==> config.mk <==
export PLATFORM = asap7
export DESIGN_NAME = cfg_rom_sequencer
export DESIGN_NICKNAME = d
export VERILOG_FILES = /design/src/rtl/hdmi_cfg_pkg.sv /design/src/rtl/step_edge_sync.sv /design/src/rtl/cfg_rom_sequencer.sv
export SDC_FILE = /design/constraint.sdc
export NUM_CORES = 1
export LEC_CHECK = 0
export ABC_AREA = 1
export BUFFER_PORTS_ARGS = -buffer_cell BUFx4_ASAP7_75t_R
export CORE_ASPECT_RATIO = 0.8
export CORE_UTILIZATION = 40
export CORNER = BC
export CTS_CLUSTER_SIZE = 12
export DETAILED_ROUTE_END_ITERATION = 8
export RECOVER_POWER = 100
export SKIP_CTS_REPAIR_TIMING = 1
export SYNTH_ARGS = -nofsm -noshare
export SYNTH_HDL_FRONTEND = slang
export SYNTH_SLANG_ARGS = --single-unit
==> constraint.sdc <==
# times in ps, capacitances in fF
create_clock -name clk -period 205 [get_ports clk]
set_input_delay 20.5 -clock clk [delete_from_list [all_inputs] [get_ports clk]]
set_output_delay 20.5 -clock clk [all_outputs]
set_load 3 [all_outputs]
==> src/rtl/hdmi_cfg_pkg.sv <==
// Shared types for the HDMI transmitter configuration sequencer.
package hdmi_cfg_pkg;

    typedef enum logic [1:0] {
        IDLE    = 2'd0,
        FETCH   = 2'd1,
        PRESENT = 2'd2,
        ADVANCE = 2'd3
    } seq_state_t;

    localparam logic MODE_MANUAL = 1'b0;
    localparam logic MODE_AUTO   = 1'b1;

endpackage

==> src/rtl/step_edge_sync.sv <==
// Brings the asynchronous step button into the clk domain and turns each
// rising edge into a single-cycle pulse, registered on the third clk edge
// after the input rises.
module step_edge_sync (
    input  logic clk,
    input  logic reset_n,
    input  logic step_async,
    output logic step_pulse
);

    logic sync1_q, sync1_d;
    logic sync2_q, sync2_d;
    logic sync3_q, sync3_d;
    logic pulse_q, pulse_d;

    // Two synchroniser stages, a history stage and the registered edge pulse.
    always_comb begin
        sync1_d = step_async;
        sync2_d = sync1_q;
        sync3_d = sync2_q;
        pulse_d = sync2_q & ~sync3_q;
    end

    // State update; reset clears the whole chain so no spurious edge appears.
    always_ff @(posedge clk) begin
        if (!reset_n) begin
            sync1_q <= 1'b0;
            sync2_q <= 1'b0;
            sync3_q <= 1'b0;
            pulse_q <= 1'b0;
        end else begin
            sync1_q <= sync1_d;
            sync2_q <= sync2_d;
            sync3_q <= sync3_d;
            pulse_q <= pulse_d;
        end
    end

    assign step_pulse = pulse_q;

endmodule

==> src/rtl/cfg_rom_sequencer.sv <==
// Walks an external configuration ROM and hands each word to the I2C config
// master over a valid/ready handshake. Manual mode advances one entry per
// step press; auto mode streams the table after a start pulse.
// Optional feature macro: CFG_ROM_SEQ_END_MARKER_EN -- when defined, a ROM
// word equal to END_WORD terminates the table instead of being presented.
module cfg_rom_sequencer
    import hdmi_cfg_pkg::*;
#(
    parameter int unsigned         DATA_W      = 16,
    parameter int unsigned         ADDR_W      = 5,
    parameter int unsigned         DEPTH       = 32,
    parameter int unsigned         ROM_LATENCY = 1,
    parameter bit                  WRAP        = 1'b0,
    parameter logic [DATA_W-1:0]   END_WORD    = 16'hFFFF
) (
    input  logic              clk,
    input  logic              reset_n,
    input  logic              step,
    input  logic              start,
    input  logic              abort,
    input  logic              mode,
    output logic [ADDR_W-1:0] rom_addr,
    input  logic [DATA_W-1:0] rom_q,
    output logic [DATA_W-1:0] cmd_data,
    output logic              cmd_valid,
    input  logic              cmd_ready,
    output logic [ADDR_W-1:0] cmd_index,
    output logic              busy,
    output logic              done,
    output logic              overrun
);

    localparam int unsigned       LAT_W     = $clog2(ROM_LATENCY + 1);
    localparam logic [LAT_W-1:0]  LAT_MAX   = LAT_W'(ROM_LATENCY);
    localparam logic [ADDR_W-1:0] LAST_ADDR = ADDR_W'(DEPTH - 1);

`ifdef CFG_ROM_SEQ_END_MARKER_EN
    localparam bit END_MARKER_EN = 1'b1;
`else
    localparam bit END_MARKER_EN = 1'b0;
`endif

    seq_state_t        state_q,     state_d;
    logic [ADDR_W-1:0] rom_addr_q,  rom_addr_d;
    logic [DATA_W-1:0] cmd_data_q,  cmd_data_d;
    logic              cmd_valid_q, cmd_valid_d;
    logic [ADDR_W-1:0] cmd_index_q, cmd_index_d;
    logic              done_q,      done_d;
    logic              overrun_q,   overrun_d;
    logic [LAT_W-1:0]  lat_cnt_q,   lat_cnt_d;
    logic              run_mode_q,  run_mode_d;

    logic step_pulse;

    step_edge_sync u_step_sync (
        .clk        (clk),
        .reset_n    (reset_n),
        .step_async (step),
        .step_pulse (step_pulse)
    );

    // Next-state logic: abort overrides everything, otherwise walk the FSM.
    always_comb begin
        state_d     = state_q;
        rom_addr_d  = rom_addr_q;
        cmd_data_d  = cmd_data_q;
        cmd_valid_d = cmd_valid_q;
        cmd_index_d = cmd_index_q;
        done_d      = 1'b0;
        lat_cnt_d   = lat_cnt_q;
        run_mode_d  = run_mode_q;
        // A request arriving while a run is in progress is dropped but remembered.
        overrun_d   = overrun_q | ((state_q != IDLE) & (start | step_pulse));

        if (abort) begin
            state_d     = IDLE;
            rom_addr_d  = '0;
            cmd_valid_d = 1'b0;
            lat_cnt_d   = '0;
        end else begin
            unique case (state_q)
                IDLE: begin
                    // mode is only honoured here; it is frozen for the whole run.
                    if ((mode == MODE_AUTO && start) || (mode == MODE_MANUAL && step_pulse)) begin
                        state_d    = FETCH;
                        lat_cnt_d  = '0;
                        run_mode_d = mode;
                        overrun_d  = 1'b0;
                    end
                end
                FETCH: begin
                    // rom_q reflects rom_addr only after ROM_LATENCY clocks of hold.
                    if (lat_cnt_q == LAT_MAX) begin
                        lat_cnt_d = '0;
                        if (END_MARKER_EN && rom_q == END_WORD) begin
                            rom_addr_d = '0;
                            done_d     = 1'b1;
                            state_d    = IDLE;
                        end else begin
                            cmd_data_d  = rom_q;
                            cmd_index_d = rom_addr_q;
                            cmd_valid_d = 1'b1;
                            state_d     = PRESENT;
                        end
                    end else begin
                        lat_cnt_d = lat_cnt_q + 1'b1;
                    end
                end
                PRESENT: begin
                    // Valid is never withdrawn before the master takes the word.
                    if (cmd_ready) begin
                        cmd_valid_d = 1'b0;
                        state_d     = ADVANCE;
                    end
                end
                ADVANCE: begin
                    lat_cnt_d = '0;
                    if (rom_addr_q == LAST_ADDR) begin
                        rom_addr_d = '0;
                        done_d     = 1'b1;
                        state_d    = (run_mode_q == MODE_AUTO && WRAP) ? FETCH : IDLE;
                    end else begin
                        rom_addr_d = rom_addr_q + 1'b1;
                        state_d    = (run_mode_q == MODE_AUTO) ? FETCH : IDLE;
                    end
                end
                default: state_d = IDLE;
            endcase
        end
    end

    // Register all state and outputs; reset returns to an idle, empty interface.
    always_ff @(posedge clk) begin
        if (!reset_n) begin
            state_q     <= IDLE;
            rom_addr_q  <= '0;
            cmd_data_q  <= '0;
            cmd_valid_q <= 1'b0;
            cmd_index_q <= '0;
            done_q      <= 1'b0;
            overrun_q   <= 1'b0;
            lat_cnt_q   <= '0;
            run_mode_q  <= MODE_MANUAL;
        end else begin
            state_q     <= state_d;
            rom_addr_q  <= rom_addr_d;
            cmd_data_q  <= cmd_data_d;
            cmd_valid_q <= cmd_valid_d;
            cmd_index_q <= cmd_index_d;
            done_q      <= done_d;
            overrun_q   <= overrun_d;
            lat_cnt_q   <= lat_cnt_d;
            run_mode_q  <= run_mode_d;
        end
    end

    assign rom_addr  = rom_addr_q;
    assign cmd_data  = cmd_data_q;
    assign cmd_valid = cmd_valid_q;
    assign cmd_index = cmd_index_q;
    assign busy      = (state_q != IDLE);
    assign done      = done_q;
    assign overrun   = overrun_q;

endmodule

-- Word-level counts from Yosys, hierarchy flattened
Index checks and enable logic that the tools add are counted.
- add/sub/neg operators: 2
- eq/ne operators: 7
- multiplexer cells: 17
- bitwise logic cells: 9
- reduce and logical (&&, ||, !) cells: 14
- operators by type and width (kind ; number):
    AND reduction 3 bit ; 4
    two-way mux 1 bit ; 10
    case mux 2 bit (4 select lines) ; 1
    two-way mux 2 bit ; 3
    != test 2 bit, second input constant ; 3
    adder 5 x 1 -> 5 bit, second input constant ; 1
    == test 5 bit, second input constant ; 1
    two-way mux 5 bit ; 1
    NOT 1 bit ; 5
    == test 2 bit, second input constant ; 2
    nonzero test 2 bit ; 2
    case mux 1 bit (3 select lines) ; 1
    nonzero test 3 bit ; 1
    OR reduction 3 bit ; 1
    AND 1 bit ; 2
    == test 2 x 1 -> 1 bit, second input constant ; 1
    logical AND 1 bit ; 2
    zero test 2 bit ; 1
    OR 1 bit ; 2
    case mux 1 bit (2 select lines) ; 1
    AND reduction 2 bit ; 1
    OR reduction 2 bit ; 1
    adder 1 bit, second input constant ; 1
    logical OR 1 bit ; 1
- register bits: 37
- bits of input ports: 23
- logic and storage cells: 62

-- Logic depth before layout (Yosys ltp)
Gate-level depths: netlist (run 1).
- depth in word-level cells: 6
- depth in mapped cells: 7
- gate-level depth less buffers: 6

-- Modules after synthesis
Synthesis (run 1) repeated with hierarchy kept, for this count alone.
- cell total of the unflattened synthesis: 213
- area total of the unflattened synthesis: 25.442 sq um
- modules (own cells, without submodules) (module ; times used ; cells an instance ; area each (sq um) ; seq. area each (sq um)):
    cfg_rom_sequencer ; 1 ; 201 ; 23.547 ; 9.623
    step_edge_sync ; 1 ; 12 ; 1.895 ; 1.166

-- Worst setup path after synthesis (run 1)
OpenSTA, ideal clock, no wires.
- path type: flip-flop to flip-flop
- start point: register state_q[1]
- end point: register cmd_index_q[0], in the netlist cmd_index[0]
- library setup time: 15.2 ps
- arrival time: 143.7 ps
- path slack: 46.1 ps
- stages on the path, launching flop included: 8
- buffers on the path: 3
- cells stage by stage: DFFHQNx1 BUFx6f INVx4 OR4x1 BUFx6f BUFx12f NAND2x1 AND3x2
- word-level cells in the longest chain between the ends: 2
- RTL lines (what ; RTL line ; source):
    start, declared ; cfg_rom_sequencer.sv:43 ; seq_state_t state_q, state_d;
    start signal, assigned ; cfg_rom_sequencer.sv:145 ; state_q <= state_d;
    == test 2 x 1 -> 1 bit ; cfg_rom_sequencer.sv:81 ; unique case (state_q)
    AND reduction 3 bit (no source line) ; - ;
    end signal, assigned ; cfg_rom_sequencer.sv:149 ; cmd_index_q <= cmd_index_d;
    end, declared ; cfg_rom_sequencer.sv:47 ; logic [ADDR_W-1:0] cmd_index_q, cmd_index_d;
Every way passes these cells.
A chain may end at the register's enable or synchronous reset.

-- Worst setup path in the final report (run 1)
- start point: register state_q[1]
- end point: register cmd_index_q[4], in the netlist cmd_index[4]
Same word-level chain as after synthesis.

==> results of run 1 <==
-- worst reg2reg max path, stage by stage (launching register included) --
cell and delay [ps]:
DFFHQNx1 63, INVx4 11, OR4x1 24, BUFx3 37, NAND2x1 27, AND3x2 21
-- routing by layer --
layer / share of wire / wire, um / GRT usage / vias to the layer above
M1: - / - / - / 761
M2: 0.45 / 191 / 0.122 / 823
M3: 0.39 / 163 / 0.0903 / 72
M4: 0.076 / 32 / 0.0276 / 36
M5: 0.081 / 34 / 0.0335 / 0
M6: 0 / 0 / 0 / 0
M7: 0 / 0 / 0 / -
-- logic make-up (layout without fill, tap and decap cells) --
kind of cell	Yosys count	in the layout	share of synthesized area
buffers and inverters	52	121	0.125
flip-flops	37	37	0.429
AO/OA/AOI/OAI	34	34	0.133
AND/OR/NAND/NOR	86	86	0.312
-- worst max-delay path by stage --
stage	slack, ps	end	cells past startpoint
final	14	cmd_index[4]	5
after global routing	7	cmd_index[3]	5
after CTS	17	busy	2
after detailed placement	28	rom_addr[2]	5
after global placement	30	rom_addr[2]	5
after floorplan	46	cmd_index[0]	7
-- where the power goes --
| group | internal [uW] | total (uW) | switching, uW |
|---|---|---|---|
| logic | 27.7 | 48.9 | 21.2 |
| registers | 273 | 275 | 2.01 |
| clock network | 105 | 196 | 91.1 |
-- synthesized netlist by cell type --
cell type / count
BUFx2: 3
INVx4: 1
NOR3x1: 3
AND2x2: 5
AND3x1: 7
BUFx6f: 4
OAI21x1: 4
OA21x2: 4
BUFx3: 2
NOR2x1: 44
AOI21x1: 7
OR4x1: 1
NAND2x1: 21
DFFHQNx1: 37
INVx2: 2
AND3x2: 5
BUFx12f: 1
INVx1: 39
AO21x1: 19
-- area by class of cell --
type / count / area [sq um]
Timing Repair Buffer: 71 / 6.71
Sequential cell: 37 / 10.8
Fill cell: 340 / 26.5
Multi-Input combinational cell: 120 / 11.2
Tap cell: 50 / 1.46
Clock buffer: 8 / 0.904
Inverter: 42 / 1.88
-- flip-flops by register name, summed over array words and instances, names as in the netlist --
register                flops
done                        1
cmd_valid                   1
run_mode_q                  1
u_step_sync.sync3_q         1
u_step_sync.step_pulse      1
u_step_sync.sync2_q         1
cmd_index                   5
lat_cnt_q                   1
state_q                     2
cmd_data                   16
overrun                     1
rom_addr                    5
u_step_sync.sync1_q         1
-- per-stage QoR --
stage	utilization	cell area [sq um]	hold slack (ps)	total power, uW	cells
after global placement	0.520	30.9	33.0	329	303
final	0.554	32.9	3.11	520	328
after global routing	0.554	32.9	2.37	535	328
after floorplan	-	25.1	22.7	309	209
after CTS	0.535	31.8	-3.73	519	311
after detailed placement	0.520	30.9	33.3	329	303
==> summary.txt, run 1 <==
Timing
  • Fmax: 5240 MHz
  • Final Critical Period: 191 ps
  • Final setup TNS: 0 ps
  • Final Cycle Share: 0.931
  • Final WS setup: 14.1 ps
  • Setup violators final: 0
  • Final hold vios: 0
  • Least-Margin Pin Slew: 88.7 ps
  • Fin. max-slew vios: 0
  • Clock skew: 2.81 ps
  • Slew HR: 0.723
  • RSZ-0062 raised after global routing: false

Worst hold path
  • WHS Endpoint: run_mode_q
  • HP Class: in -> reg
  • Hold path cells: 2
  • Worst Hold Launch: reset_n

Floorplanning
  • # rows: 25
  • Starting density of the core: 0.423
  • Core area: 59.4 sq um
  • Width of the die: 10.9 um
  • I/O pin total: 53
  • Die height: 9.09 um
  • Die area: 98.7 sq um

Routing
  • # DRC: 0
  • First drt pass iteration count: 3
  • ANT nets after route: 0
  • Via count: 1692
  • Routed length per instance: 1.29 um
  • Iter 0 DRT Violations: 15
  • Via density: 5.16
  • Drt total wl: 422 um

Critical path
  • Critical path's slowest cell: DFFHQNx1
  • Cell Chain, Critical Path: INVx4 -> OR4x1 -> BUFx3 -> NAND2x1 -> AND3x2
  • Reg2Reg Depth: 5
  • CP Launch Point: state_q[1]
  • CP Launch Type: flop
  • FF-to-FF End: cmd_index[4]
  • WP data arrival: 221 ps
  • Slowest stage delay, CP: 63 ps
  • Crit path buf inv count: 2
  • Register-to-register setup slack: 14 ps
  • Critical R2R Launch: state_q[1]
  • Top Family by Delay on Critical Path: flip-flops
  • CP Class: reg -> reg
  • CP max FO: 37
  • CP required: 236 ps
  • Critical path endpoint category: flop

Placement
  • Dpl hpwl: 324 um
  • GP Congestion: 0.506
  • Port Buffers: 52
  • Post-place setup slack: 28.1 ps

Power
  • Peak VDD IR: 4.48 mV
  • Leak pwr: 0.0202 uW
  • Pwr Density: 15800 nW/um^2

Clock network
  • H-tree depth: 2
  • Clk sink count: 37
  • Clock buffer depth: 2
  • Root Buffer: BUFx2
  • TritonCTS buffer count: 5
  • Clk pin slew, worst setup/hold paths: 24 ps
  • CTS tree: built
  • Clk Latency, worst-skew pair: 38 ps

Synth
  • Syn nets: 232
  • Flops & latches, synth: 37
  • Top cell type's share of synthesized area: 0.429
  • Top cells by area, synth: DFFHQNx1 (43%), NOR2x1 (15%), NAND2x1 (7.3%), INVx1 (6.8%), AO21x1 (6.6%)
  • Netlist cell types: 19
  • Synth warn: 1
  • Syn_area_per_cell: 0.120 sq um
  • Cell Area, Synth: 25.1 sq um
  • Post-synth top area cell: DFFHQNx1
  • Gate Count Post-Synth: 209
  • Sequential-to-total area share from yosys stat: 0.429

GRT
  • Overflow after GRT: 0
  • Tot GR Track Use: 0.0554
  • Largest net degree at the start of global routing: 38
  • First-pass GRT wire length: 686 um
  • Vias in the first global route: 1604

Final layout
  • Area Overhead vs Synth: 31.1%
  • Share of cells above drive strength 1: 0.338
  • ANT cells: 0
  • Most frequent cells in the layout: BUFx4 (52), NOR2x1 (44), INVx1 (41), DFFHQNx1 (37), BUFx2 (24)
  • Commonest non-fill, non-tap cell in the layout: BUFx4
  • Final net count: 300

Outcome
  • Status: complete, no violations

Flow run
  • Max_cap viols: 0
No activity file was read; power rests on OpenSTA's default activity.
==> run 2: changes to the inputs <==
Settings changed: CTS_BUF_LIST set to BUFx4_ASAP7_75t_R BUFx8_ASAP7_75t_R.
Clock period 205 ps to 180 ps, I/O delays scaled along.
==> summary.txt, run 2 (same netlist as run 1, synthesis figures left out) <==
Critical path
  • Critical path endpoint category: output pin
  • CP Launch Type: flop
  • Crit path buf inv count: 2
  • Top Family by Delay on Critical Path: flip-flops
  • Slowest stage delay, CP: 54 ps
  • FF-to-FF End: cmd_data[14]
  • Reg2Reg Depth: 6
  • CP max FO: 6
  • Register-to-register setup slack: 15 ps
  • Critical R2R Launch: state_q[1]
  • Critical path's slowest cell: DFFHQNx1
  • Cell Chain, Critical Path: NAND2x1 -> BUFx3 -> BUFx4
  • CP Class: reg -> out
  • CP required: 162 ps
  • WP data arrival: 153 ps

Worst hold path
  • Worst Hold Launch: cmd_ready
  • HP Class: in -> reg
  • Hold path cells: 4
  • WHS Endpoint: cmd_valid

Clock network
  • Clk Latency, worst-skew pair: 41 ps
  • Clk sink count: 37
  • H-tree depth: 2
  • TritonCTS buffer count: 5
  • Root Buffer: BUFx4
  • Clk pin slew, worst setup/hold paths: 16 ps
  • CTS tree: built
  • Clock buffer depth: 2

Floorplanning
  • Width of the die: 10.9 um
  • # rows: 25
  • Core area: 59.4 sq um
  • Die height: 9.09 um
  • Die area: 98.7 sq um
  • Starting density of the core: 0.423
  • I/O pin total: 53

Final layout
  • Share of cells above drive strength 1: 0.354
  • Fin util: 0.563
  • Area Overhead vs Synth: 33.1%
  • Most frequent cells in the layout: BUFx4 (58), NOR2x1 (44), INVx1 (41), DFFHQNx1 (37), BUFx2 (23)
  • Final net count: 308
  • Commonest non-fill, non-tap cell in the layout: BUFx4
  • Max FFs per register: 16
  • ANT cells: 0

Placement
  • Dpl hpwl: 330 um
  • Port Buffers: 52
  • Post-place setup slack: 17.3 ps
  • GP Congestion: 0.511

GRT
  • Tot GR Track Use: 0.0565
  • M2 usage: 0.131
  • Vias in the first global route: 1680
  • Layer with the highest usage: M2
  • GR M3 Demand/Resource: 0.0903
  • First-pass GRT wire length: 702 um
  • Largest net degree at the start of global routing: 23
  • GR M4 Demand/Resource: 0.0272
  • Overflow after GRT: 0

Power
  • Leak pwr: 0.0209 uW
  • Peak VDD IR: 4.13 mV
  • Pwr Density: 17200 nW/um^2

Timing
  • Final Critical Period: 171 ps
  • Clock skew: 2.24 ps
  • Fmax: 5850 MHz
  • Final WS setup: 9.03 ps
  • Slew HR: 0.824
  • Least-Margin Pin Slew: 56.3 ps
  • Setup violators final: 0
  • RSZ-0062 raised after global routing: false
  • Fin. max-slew vios: 0
  • Final hold vios: 0
  • Final setup TNS: 0 ps
  • Final Cycle Share: 0.950

Outcome
  • Status: complete, no violations

Routing
  • # DRC: 0
  • Via density: 5.21
  • First drt pass iteration count: 2
  • Via count: 1746
  • Drt total wl: 428 um
  • ANT nets after route: 0
  • Iter 0 DRT Violations: 27
  • Routed length per instance: 1.28 um

Flow run
  • Max_cap viols: 0
[run 2: where the power goes]
group / switching [uW] / internal, uW / leakage [uW] / total, uW
registers: 2.26 / 313 / 0.00609 / 315
logic: 24.5 / 32.5 / 0.0142 / 57.0
clock network: 97.6 / 105 / 0.000609 / 202
total: 124 / 450 / 0.0209 / 574
[run 2: how the worst max path moves through the flow]
stage               start      endpoint  slack [ps]  cells past startpoint
6_report       state_q[0]          busy           9                      3
2_1_floorplan  state_q[1]  cmd_index[0]          21                      7
5_1_grt        state_q[0]          busy           5                      3
4_1_cts        state_q[1]          busy          -4                      4
3_3_place_gp   state_q[1]   rom_addr[2]          19                      6
3_5_place_dp   state_q[0]  cmd_index[0]          17                      4
[run 2: metal layers]
metal,vias up,wire length (um),share of wire
M4,36,31,0.072
M6,0,0,0
M3,81,177,0.41
M5,0,25,0.058
M7,-,0,0
M1,776,-,-
M2,853,194,0.45
[run 2: area by class of cell]
type	instances	area, sq um
inverter	42	1.88
tap	50	1.46
fill	349	26.0
multi-input combinational	120	11.2
timing repair buffer	79	7.33
clock buffer	7	0.787
sequential	37	10.8
[run 2: worst min-delay path, delay by kind of cell]
family	cells	cell delay (ps)
AOI/OAI and AO/OA	3	22
buffers and inverters	1	16
[run 2: stage by stage]
| stage | power [uW] | hold slack [ps] | cell area, sq um | instances |
|---|---|---|---|---|
| 2_1_floorplan | 352 | 20.2 | 25.1 | 209 |
| 3_3_place_gp | 376 | 33.0 | 31.4 | 309 |
| 3_5_place_dp | 376 | 33.1 | 31.4 | 309 |
| 4_1_cts | 571 | -6.85 | 32.2 | 316 |
| 5_1_grt | 591 | 3.97 | 33.4 | 335 |
| 6_report | 574 | 4.05 | 33.4 | 335 |
==> run 3: changes to the inputs <==
Settings changed: BUFFER_PORTS_ARGS -buffer_cell BUFx4_ASAP7_75t_R to -buffer_cell BUFx2_ASAP7_75t_R.
Clock period 180 ps to 210 ps, I/O delays scaled along.
==> summary.txt, run 3 (same netlist as run 1, synthesis figures left out) <==
Outcome
  • Status: complete, no violations

Power
  • Leak pwr: 0.0184 uW
  • Register share of total power: 0.547
  • Post-route total power: 493 uW
  • Pwr Density: 15700 nW/um^2
  • NetSw: 113 uW
  • Clock network fraction of total power: 0.369
  • Cell Int Power: 381 uW
  • Sw Ratio: 0.228
  • Peak VDD IR: 4.19 mV
  • Comb power frac: 0.084

Worst hold path
  • Hold path cells: 2
  • WHS Endpoint: run_mode_q
  • HP Class: in -> reg
  • Worst Hold Launch: reset_n

Routing
  • # DRC: 0
  • Drt total wl: 422 um
  • Via density: 5.23
  • First drt pass iteration count: 2
  • Routed length per instance: 1.29 um
  • ANT nets after route: 0
  • Iter 0 DRT Violations: 18
  • Via count: 1717

Critical path
  • CP Class: reg -> reg
  • Register-to-register setup slack: 26 ps
  • Critical R2R Launch: state_q[1]
  • CP Launch Type: flop
  • CP required: 244 ps
  • Cell Chain, Critical Path: INVx4 -> OR4x1 -> BUFx6f -> NAND2x1 -> AND3x2
  • Crit path buf inv count: 2
  • FF-to-FF End: cmd_index[3]
  • CP max FO: 37
  • Slowest stage delay, CP: 61 ps
  • Critical path's slowest cell: DFFHQNx1
  • Critical path endpoint category: flop
  • Top Family by Delay on Critical Path: simple AND/OR/NAND/NOR gates
  • WP data arrival: 218 ps
  • Reg2Reg Depth: 5

Timing
  • Final setup TNS: 0 ps
  • Final Cycle Share: 0.876
  • Final hold vios: 0
  • Fin. max-slew vios: 0
  • Least-Margin Pin Slew: 75.5 ps
  • RSZ-0062 raised after global routing: false
  • Setup violators final: 0
  • Fmax: 5440 MHz
  • Clock skew: 1.93 ps
  • Slew HR: 0.764
  • Final Critical Period: 184 ps

Floorplanning
  • # rows: 25
  • Core area: 59.4 sq um
  • Starting density of the core: 0.423
  • Die height: 9.09 um
  • I/O pin total: 53
  • Die area: 98.7 sq um
  • Width of the die: 10.9 um

Clock network
  • Clk sink count: 37
  • Clock buffer depth: 2
  • Clk pin slew, worst setup/hold paths: 17 ps
  • TritonCTS buffer count: 5
  • Root Buffer: BUFx4
  • H-tree depth: 2
  • Clk Latency, worst-skew pair: 41 ps
  • CTS tree: built

GRT
  • Largest net degree at the start of global routing: 38
  • First-pass GRT wire length: 670 um
  • Vias in the first global route: 1601
  • Overflow after GRT: 0
  • Tot GR Track Use: 0.0539

Final layout
  • Most frequent cells in the layout: BUFx2 (70), NOR2x1 (44), INVx1 (41), DFFHQNx1 (37), NAND2x1 (21)
  • Storage cell area: 10.8 sq um
  • Share of cells above drive strength 1: 0.338
  • Final net count: 300
  • FILL cells: 348
  • Commonest non-fill, non-tap cell in the layout: BUFx2
  • Area of the multi-input gates: 11.2 sq um
  • Area Overhead vs Synth: 25.1%
  • ANT cells: 0
  • Post-route insts no fill: 328
  • Max FFs per register: 16

Placement
  • GP Congestion: 0.507
  • Placed insts: 303
  • Dpl hpwl: 324 um
  • Port Buffers: 52

Flow run
  • Max_cap viols: 0
==> run 3: changes by cell type in the layout (fill, tap and decap cells not counted), sizes merged <==
cell / change
BUF: -8
INV: +1
==> run 3: worst register-to-register path: stages, from the launching register on <==
cell and delay [ps]:
DFFHQNx1 61, INVx4 10, OR4x1 27, BUFx6f 21, NAND2x1 37, AND3x2 21
==> run 3: per-stage QoR <==
stage               setup slack [ps]  area [sq um]  utilization  hold slack (ps)
finish                          26.0          31.4        0.529            0.666
global route                    24.8          31.4        0.529            0.223
CTS                             26.2          30.2        0.509            -9.34
detailed placement              31.7          29.4        0.494             33.2
global placement                34.9          29.4        0.494             32.9
floorplan                       51.1          25.1            -             23.2
==> run 3: power groups by stage <==
stage                     Sequential (uW)  Clock, uW  Combinational (uW)
final                                 270        182                41.7
after global routing                  270        192                43.7
after CTS                             270        185                35.6
after detailed placement              280          0                35.5
after global placement                280          0                35.6
after floorplan                       279          0                23.0
==> run 3: layer usage <==
layer | vias up | global-route usage | routed length [um]
M5 | 0 | 0.0281 | 28
M2 | 858 | 0.119 | 194
M6 | 0 | 0 | 0
M4 | 32 | 0.0288 | 29
M1 | 761 | - | -
M7 | - | 0 | 0
M3 | 66 | 0.0899 | 169
==> run 3: layout make-up <==
cell class	count	share of cell area
flip-flops and latches	37	0.343
clock buffers	7	0.0251
well taps	50	0.0464
inverters	42	0.0599
repair buffers	71	0.167
clock inverters	1	0.00232
multi-input cells	120	0.356
==> run 3: worst max-delay path by stage <==
| stage | startpoint | to | slack, ps | depth (start not counted) |
|---|---|---|---|---|
| after floorplan | state_q[1] | cmd_index[0] | 51 | 7 |
| after global placement | state_q[1] | rom_addr[2] | 35 | 5 |
| after detailed placement | state_q[1] | rom_addr[2] | 32 | 5 |
| after CTS | state_q[1] | busy | 26 | 2 |
| after global routing | state_q[1] | busy | 25 | 2 |
| final | state_q[1] | cmd_index[3] | 26 | 5 |
